$ cat config.mk
export PLATFORM = ihp-sg13g2
export DESIGN_NAME = tinyalu_cmd_issuer
export DESIGN_NICKNAME = d
export VERILOG_FILES = /design/src/rtl/tinyalu_rtl_pkg.sv /design/src/rtl/tinyalu_cmd_fifo.sv /design/src/rtl/tinyalu_cmd_issuer.sv
export SDC_FILE = /design/constraint.sdc
export NUM_CORES = 1
export LEC_CHECK = 0
export BUFFER_PORTS_ARGS = -buffer_cell sg13g2_buf_2
export CAP_MARGIN = 20
export CORE_MARGIN = 20
export CORE_UTILIZATION = 44
export DETAILED_ROUTE_END_ITERATION = 16
export GPL_ROUTABILITY_DRIVEN = 0
export GPL_TIMING_DRIVEN = 0
export MAX_ROUTING_LAYER = Metal4
export PLACE_DENSITY = 0.62
export SETUP_SLACK_MARGIN = 0.1
export SLEW_MARGIN = 10
export SYNTH_ARGS = -nofsm -noshare
export SYNTH_HDL_FRONTEND = slang
export SYNTH_SLANG_ARGS = --single-unit
$ cat constraint.sdc
create_clock -name clk -period 1.65 [get_ports clk]
set_input_delay 0.0825 -clock clk [delete_from_list [all_inputs] [get_ports clk]]
set_output_delay 0.0825 -clock clk [all_outputs]
set_load 0.005 [all_outputs]
$ cat src/rtl/tinyalu_rtl_pkg.sv
// Shared definitions for the tinyalu RTL front-end: op encoding and bus widths.
package tinyalu_rtl_pkg;

  localparam int OP_W   = 3;
  localparam int DATA_W = 8;
  localparam int RES_W  = 16;

  typedef enum logic [OP_W-1:0] {
    NO_OP = 3'd0,
    ADD   = 3'd1,
    AND   = 3'd2,
    XOR   = 3'd3,
    MUL   = 3'd4
  } alu_op_e;

  // Codes 5..7 have no ALU meaning and are reported back as illegal.
  function automatic logic is_legal_op(input logic [OP_W-1:0] op);
    return op <= OP_W'(MUL);
  endfunction

endpackage

$ cat src/rtl/tinyalu_cmd_fifo.sv
// Show-ahead synchronous FIFO holding queued ALU commands.
// The head entry is visible on rdata whenever empty is low, so the consumer
// can load it on the same edge that pops it.
module tinyalu_cmd_fifo #(
  parameter int DEPTH = 4,
  parameter int WIDTH = 19
) (
  input  logic                     clk,
  input  logic                     reset,
  input  logic                     push,
  input  logic [WIDTH-1:0]         wdata,
  input  logic                     pop,
  output logic [WIDTH-1:0]         rdata,
  output logic                     full,
  output logic                     empty,
  output logic [$clog2(DEPTH):0]   level
);

  localparam int AW = $clog2(DEPTH);

  logic [WIDTH-1:0] mem [DEPTH];
  logic [AW-1:0]    wr_ptr;
  logic [AW-1:0]    rd_ptr;
  logic [AW:0]      count;
  logic             do_push;
  logic             do_pop;

  // A full FIFO refuses a push even if the head leaves on the same edge.
  assign full    = (count == (AW+1)'(DEPTH));
  assign empty   = (count == '0);
  assign do_push = push && !full;
  assign do_pop  = pop && !empty;
  assign rdata   = mem[rd_ptr];
  assign level   = count;

  // Storage write; contents need no reset because count gates visibility.
  always_ff @(posedge clk) begin
    if (do_push) begin
      mem[wr_ptr] <= wdata;
    end
  end

  // Pointer and occupancy bookkeeping; pointers wrap naturally (DEPTH is 2^n).
  always_ff @(posedge clk or posedge reset) begin
    if (reset) begin
      wr_ptr <= '0;
      rd_ptr <= '0;
      count  <= '0;
    end else begin
      if (do_push) wr_ptr <= wr_ptr + AW'(1);
      if (do_pop)  rd_ptr <= rd_ptr + AW'(1);
      case ({do_push, do_pop})
        2'b10:   count <= count + (AW+1)'(1);
        2'b01:   count <= count - (AW+1)'(1);
        default: count <= count;
      endcase
    end
  end

endmodule

$ cat src/rtl/tinyalu_cmd_issuer.sv
// Command front-end for tinyalu: queues commands, issues them one at a time
// over the start/done handshake, and returns each result with status flags.
module tinyalu_cmd_issuer
  import tinyalu_rtl_pkg::*;
#(
  parameter int DEPTH   = 4,
  parameter int TIMEOUT = 16
) (
  input  logic                     clk,
  input  logic                     reset,
  input  logic                     cmd_valid,
  output logic                     cmd_ready,
  input  logic [2:0]               cmd_op,
  input  logic [7:0]               cmd_a,
  input  logic [7:0]               cmd_b,
  output logic                     rsp_valid,
  input  logic                     rsp_ready,
  output logic [15:0]              rsp_result,
  output logic [2:0]               rsp_op,
  output logic                     rsp_timeout,
  output logic                     rsp_illegal,
  output logic                     alu_start,
  output logic [2:0]               alu_op,
  output logic [7:0]               alu_a,
  output logic [7:0]               alu_b,
  input  logic                     alu_done,
  input  logic [15:0]              alu_result,
  output logic                     busy,
  output logic [$clog2(DEPTH):0]   fifo_level
);

  localparam int CNT_W   = $clog2(TIMEOUT);
  localparam int ENTRY_W = OP_W + 2 * DATA_W;

  typedef enum logic [1:0] {
    IDLE,
    RUN,
    RESP
  } state_e;

  state_e              state;
  logic [CNT_W-1:0]    cnt;
  logic [ENTRY_W-1:0]  fifo_rdata;
  logic                fifo_full;
  logic                fifo_empty;
  logic                push;
  logic                pop;
  logic [OP_W-1:0]     head_op;
  logic [DATA_W-1:0]   head_a;
  logic [DATA_W-1:0]   head_b;

  assign cmd_ready = !fifo_full;
  assign push      = cmd_valid && !fifo_full;
  // The head is consumed only when the FSM is free to start on it.
  assign pop       = (state == IDLE) && !fifo_empty;
  assign {head_op, head_a, head_b} = fifo_rdata;
  assign busy      = (state != IDLE) || !fifo_empty;

  tinyalu_cmd_fifo #(
    .DEPTH (DEPTH),
    .WIDTH (ENTRY_W)
  ) u_fifo (
    .clk   (clk),
    .reset (reset),
    .push  (push),
    .wdata ({cmd_op, cmd_a, cmd_b}),
    .pop   (pop),
    .rdata (fifo_rdata),
    .full  (fifo_full),
    .empty (fifo_empty),
    .level (fifo_level)
  );

  // Issue FSM with registered ALU drive and response outputs.
  always_ff @(posedge clk or posedge reset) begin
    if (reset) begin
      state       <= IDLE;
      cnt         <= '0;
      alu_start   <= 1'b0;
      alu_op      <= '0;
      alu_a       <= '0;
      alu_b       <= '0;
      rsp_valid   <= 1'b0;
      rsp_result  <= '0;
      rsp_op      <= '0;
      rsp_timeout <= 1'b0;
      rsp_illegal <= 1'b0;
    end else begin
      case (state)
        IDLE: begin
          if (!fifo_empty) begin
            rsp_op <= head_op;
            if (is_legal_op(head_op) && (head_op != OP_W'(NO_OP))) begin
              alu_op    <= head_op;
              alu_a     <= head_a;
              alu_b     <= head_b;
              alu_start <= 1'b1;
              cnt       <= '0;
              state     <= RUN;
            end else begin
              // no_op and illegal codes answer directly without touching the ALU
              rsp_result  <= '0;
              rsp_illegal <= !is_legal_op(head_op);
              rsp_valid   <= 1'b1;
              state       <= RESP;
            end
          end
        end
        RUN: begin
          // done is tested first so it wins over a coincident timeout
          if (alu_done) begin
            rsp_result <= alu_result;
            alu_start  <= 1'b0;
            rsp_valid  <= 1'b1;
            state      <= RESP;
          end else if (cnt == CNT_W'(TIMEOUT - 1)) begin
            rsp_result  <= '0;
            rsp_timeout <= 1'b1;
            alu_start   <= 1'b0;
            rsp_valid   <= 1'b1;
            state       <= RESP;
          end else begin
            cnt <= cnt + CNT_W'(1);
          end
        end
        RESP: begin
          if (rsp_ready) begin
            rsp_valid   <= 1'b0;
            rsp_timeout <= 1'b0;
            rsp_illegal <= 1'b0;
            state       <= IDLE;
          end
        end
        default: state <= IDLE;
      endcase
    end
  end

endmodule

==> impl_metrics.csv <==
group,metric,value,unit
power_and_ir_drop,seq_power_share,43.5,%
power_and_ir_drop,power_density_relative_to_cell_area,1110,nW/um^2
sta,final.min_clock_period,1.50,ns
global_route,grt-ovfl-total,0,
drt,metal3_length,9470,um
sta,finalHoldViolCount,0,
drt,drt_drc_violations_left,0,
cells_and_area,commonest_cells_after_routing_fill_and_taps_aside,"dfrbpq_1, buf_2, mux2_1",
synthesis,netlist_area,10500,um^2
clock_tree,cts.sinks,131,
sta,drv_fanout,1,
drt,avgRoutedWirePerCell,29.2,um
clock_tree,clock_buffer_count_from_cts,49,
power_and_ir_drop,power_switching_share,22.0,%
power_and_ir_drop,ir_worst_vdd,0.0137,V
cells_and_area,final_layout_size_suffix_gt1_share,26.0,%
global_route,antenna_found_initial,0,
clock_tree,clk_transition_reported_paths,0.02,ns
synthesis,post_synth_num_cell_types,31,
die,die_w,194,um
synthesis,synth-seq-area-share,61.2,%
sta,finalMaxSlewViolations,0,
global_route,grt_first_pass_wirelength,31400,um
sta,fin_setup_tns,0,ns
die,placeableCoreArea,23300,um^2
global_route,first_global_vias,4375,
power_and_ir_drop,comb_power_share,31.6,%
clock_tree,max-clock-path-buffers,3,
clock_tree,clk_latency,0.37,ns
sta,finalWorstSetupSlack,0.148,ns
die,chipHeight,194,um
clock_tree,tritoncts_clock_tree,"built",
die,taps,0,
drt,dr.first_iter.drc_count,154,
global_route,grt.total_usage,10.3,%
synthesis,number_of_standard_cells_after_synthesis,402,
global_route,grt_start_max_net_pins,17,
hold_path,worst_min_delay_path_category,"in2async",
die,num_io_pins,87,
cells_and_area,num_antenna_cells,0,
critical_path,timing.setup.critical_path_class,"reg2reg",
sta,worst-slew-pin-transition,0.308,ns
drt,vias_per_cell,5.55,
die,count_of_standard_cell_rows,40,
power_and_ir_drop,share_clk_of_total_power,24.9,%
drt,drt_pass1_iterations,4,
cells_and_area,design_area,14600,um^2
sta,min_period_over_period,91.0,%
cells_and_area,layout_commonest_cell,"dfrbpq_1",
critical_path,critical_path_peak_fanout,8,
placed_design,dp_worst_setup_slack,-0.516,ns
placed_design,detailedPlacementHpwl,14400,um
cells_and_area,area.growth.synth_to_final,39.5,%
sta,grt_setup_unrepaired,"true",
placed_design,placement_stage_cell_area,12000,um^2
synthesis,synthesis.yosys.warnings,1,
critical_path,worst_setup_path_end_kind,"flop",
synthesis,yosys_reg_bits,131,
sta,highest_achievable_clock_rate,666,MHz
synthesis,avgSynthCellArea,26.1,um^2
power_and_ir_drop,total_leakage_power,681,nW
drt,ant_nets,0,
power_and_ir_drop,cellInternalPower,12.6,mW
cells_and_area,final_net_count,747,
sta,slew_headroom,87.7,%
critical_path,timing.critical_path.from_type,"flop",
drt,detail_route.wirelength,20700,um
flow_run,cap_violations,0,
die,floorplan.initialDensity,45.0,%
clock_tree,clock_tree.root_cell,"buf_8",
power_and_ir_drop,power.net_switching,3.57,mW
critical_path,worst-endpoint-arrival,1.75,ns
status,failing_checks,"fanout limit",
cells_and_area,fin_util,62.8,%
die,die_area,37800,um^2
sta,final.setup_skew,0.00417,ns
power_and_ir_drop,pwr_total,16.2,mW
clock_tree,clock_tree.htree_level_count,5,
drt,detailroute.wirelength.metal4,190,um
critical_path,cp_data_required_time,1.90,ns
drt,detailroute.via_count,3931,
status,outcome,"finished with violations",
sta,setup_violations,0,
drt,metal2_length,11000,um
placed_design,io_buffer_count,86,
## state kept, by name (all words and copies together), names as in the netlist
| name | flops |
|---|---|
| alu_a | 8 |
| alu_b | 8 |
| alu_op | 3 |
| alu_start | 1 |
| cnt | 4 |
| rsp_illegal | 1 |
| rsp_op | 3 |
| rsp_result | 16 |
| rsp_timeout | 1 |
| rsp_valid | 1 |
| state | 2 |
| u_fifo.level | 3 |
| u_fifo.mem | 76 |
| u_fifo.rd_ptr | 2 |
| u_fifo.wr_ptr | 2 |
## worst paths after layout
kind	slack [ns]	start	cells past startpoint	endpoint
max	0.15	u_fifo.rd_ptr[0]	10	alu_a[4]
max in group asynchronous	0.86	reset	5	rsp_result[15]
min reg2reg	0.31	rsp_result[6]	1	rsp_result[6]
max reg2reg	0.15	u_fifo.rd_ptr[0]	10	alu_a[4]
min	0.11	reset	3	rsp_valid
min in group clk	0.30	cmd_a[7]	3	u_fifo.mem[0][15]
## metal layers
| metal | vias to the layer above | GRT usage [%] | part of all wire [%] |
|---|---|---|---|
| Metal1 | 2103 | - | - |
| Metal3 | 44 | 12.3 | 46 |
| Metal4 | 0 | 0.0817 | 0.92 |
| Metal2 | 1784 | 18.0 | 53 |
| Metal5 | - | - | 0 |
## layout make-up
| class | instances | area [um^2] |
|---|---|---|
| fillers | 1070 | 8660 |
| flip-flops and latches | 131 | 6420 |
| multi-input cells | 233 | 3700 |
| repair buffers | 179 | 2060 |
| clock buffers | 49 | 1500 |
| tie cells | 76 | 552 |
| plain buffers | 25 | 328 |
| inverters | 12 | 65.3 |
| clock inverters | 3 | 16.3 |
## power groups by stage
stage,Clock [mW],Combinational (mW),Sequential [mW]
after global routing,4.22,5.56,7.17
after global placement,0,4.16,7.05
final,4.03,5.13,7.05
after detailed placement,0,4.36,7.09
after floorplan,0,3.16,6.93
after CTS,4.07,4.75,7.06
## logic make-up (layout without fill, tap and decap cells)
kind of cell    Yosys count  in the layout  share of synthesized area (%)
compound gates           43             43                           4.48
xor+xnor                  9              9                           1.25
buf+inv                  37            268                           3.75
flops                   131            131                           61.2
mux                     117            117                           23.9
other cells               1             76                         0.0692
simple gates             64             64                           5.43
## per-stage QoR
step | cells | hold WS [ns]
2_1_floorplan | 477 | 0.212
3_3_place_gp | 563 | 0.293
3_5_place_dp | 590 | 0.296
4_1_cts | 690 | -0.0861
5_1_grt | 708 | 0.100
6_report | 708 | 0.109
## cell usage after synthesis
cell type,n,share of area [%]
dfrbpq_1,131,61
mux2_1,97,17
and2_1,21,1.8
mux4_1,19,6.9
a21o_1,18,2.2
inv_1,12,0.62
o21ai_1,12,1.0
a21oi_1,9,0.78
nand2_1,9,0.62
buf_2,8,0.69
buf_4,7,0.97
nor2_1,7,0.48
xnor2_1,7,0.97
nand3_1,6,0.52
buf_1,5,0.35
buf_8,5,1.1
nor2b_1,5,0.43
nor3_1,4,0.35
or2_1,3,0.26
a22oi_1,2,0.21
nand2b_1,2,0.17
nand4_1,2,0.21
nor2_2,2,0.21
xor2_1,2,0.28
a21oi_2,1,0.14
a221oi_1,1,0.14
and3_1,1,0.12
mux2_2,1,0.19
nand3b_1,1,0.12
or3_1,1,0.12
tiehi,1,0.069
## worst max-delay path, cell delays in order, from the launching register on
cell and delay (ns):
dfrbpq_1 0.18, buf_8 0.08, buf_8 0.08, buf_16 0.08
mux4_1 0.26, buf_2 0.11, and3_2 0.13, mux2_2 0.15
buf_8 0.09, buf_16 0.08, mux2_1 0.15
## what timing repair did
| action | CTS | global route |
|---|---|---|
| pin swaps | 5 | 5 |
| endpoints found under the hold margin | 95 | 4 |
| endpoints found under the setup margin | 82 | 65 |
| hold buffers | 37 | 1 |
| gates resized for setup | 33 | 13 |
| setup buffers | 11 | 17 |
Power figures use the tool's default switching activity.
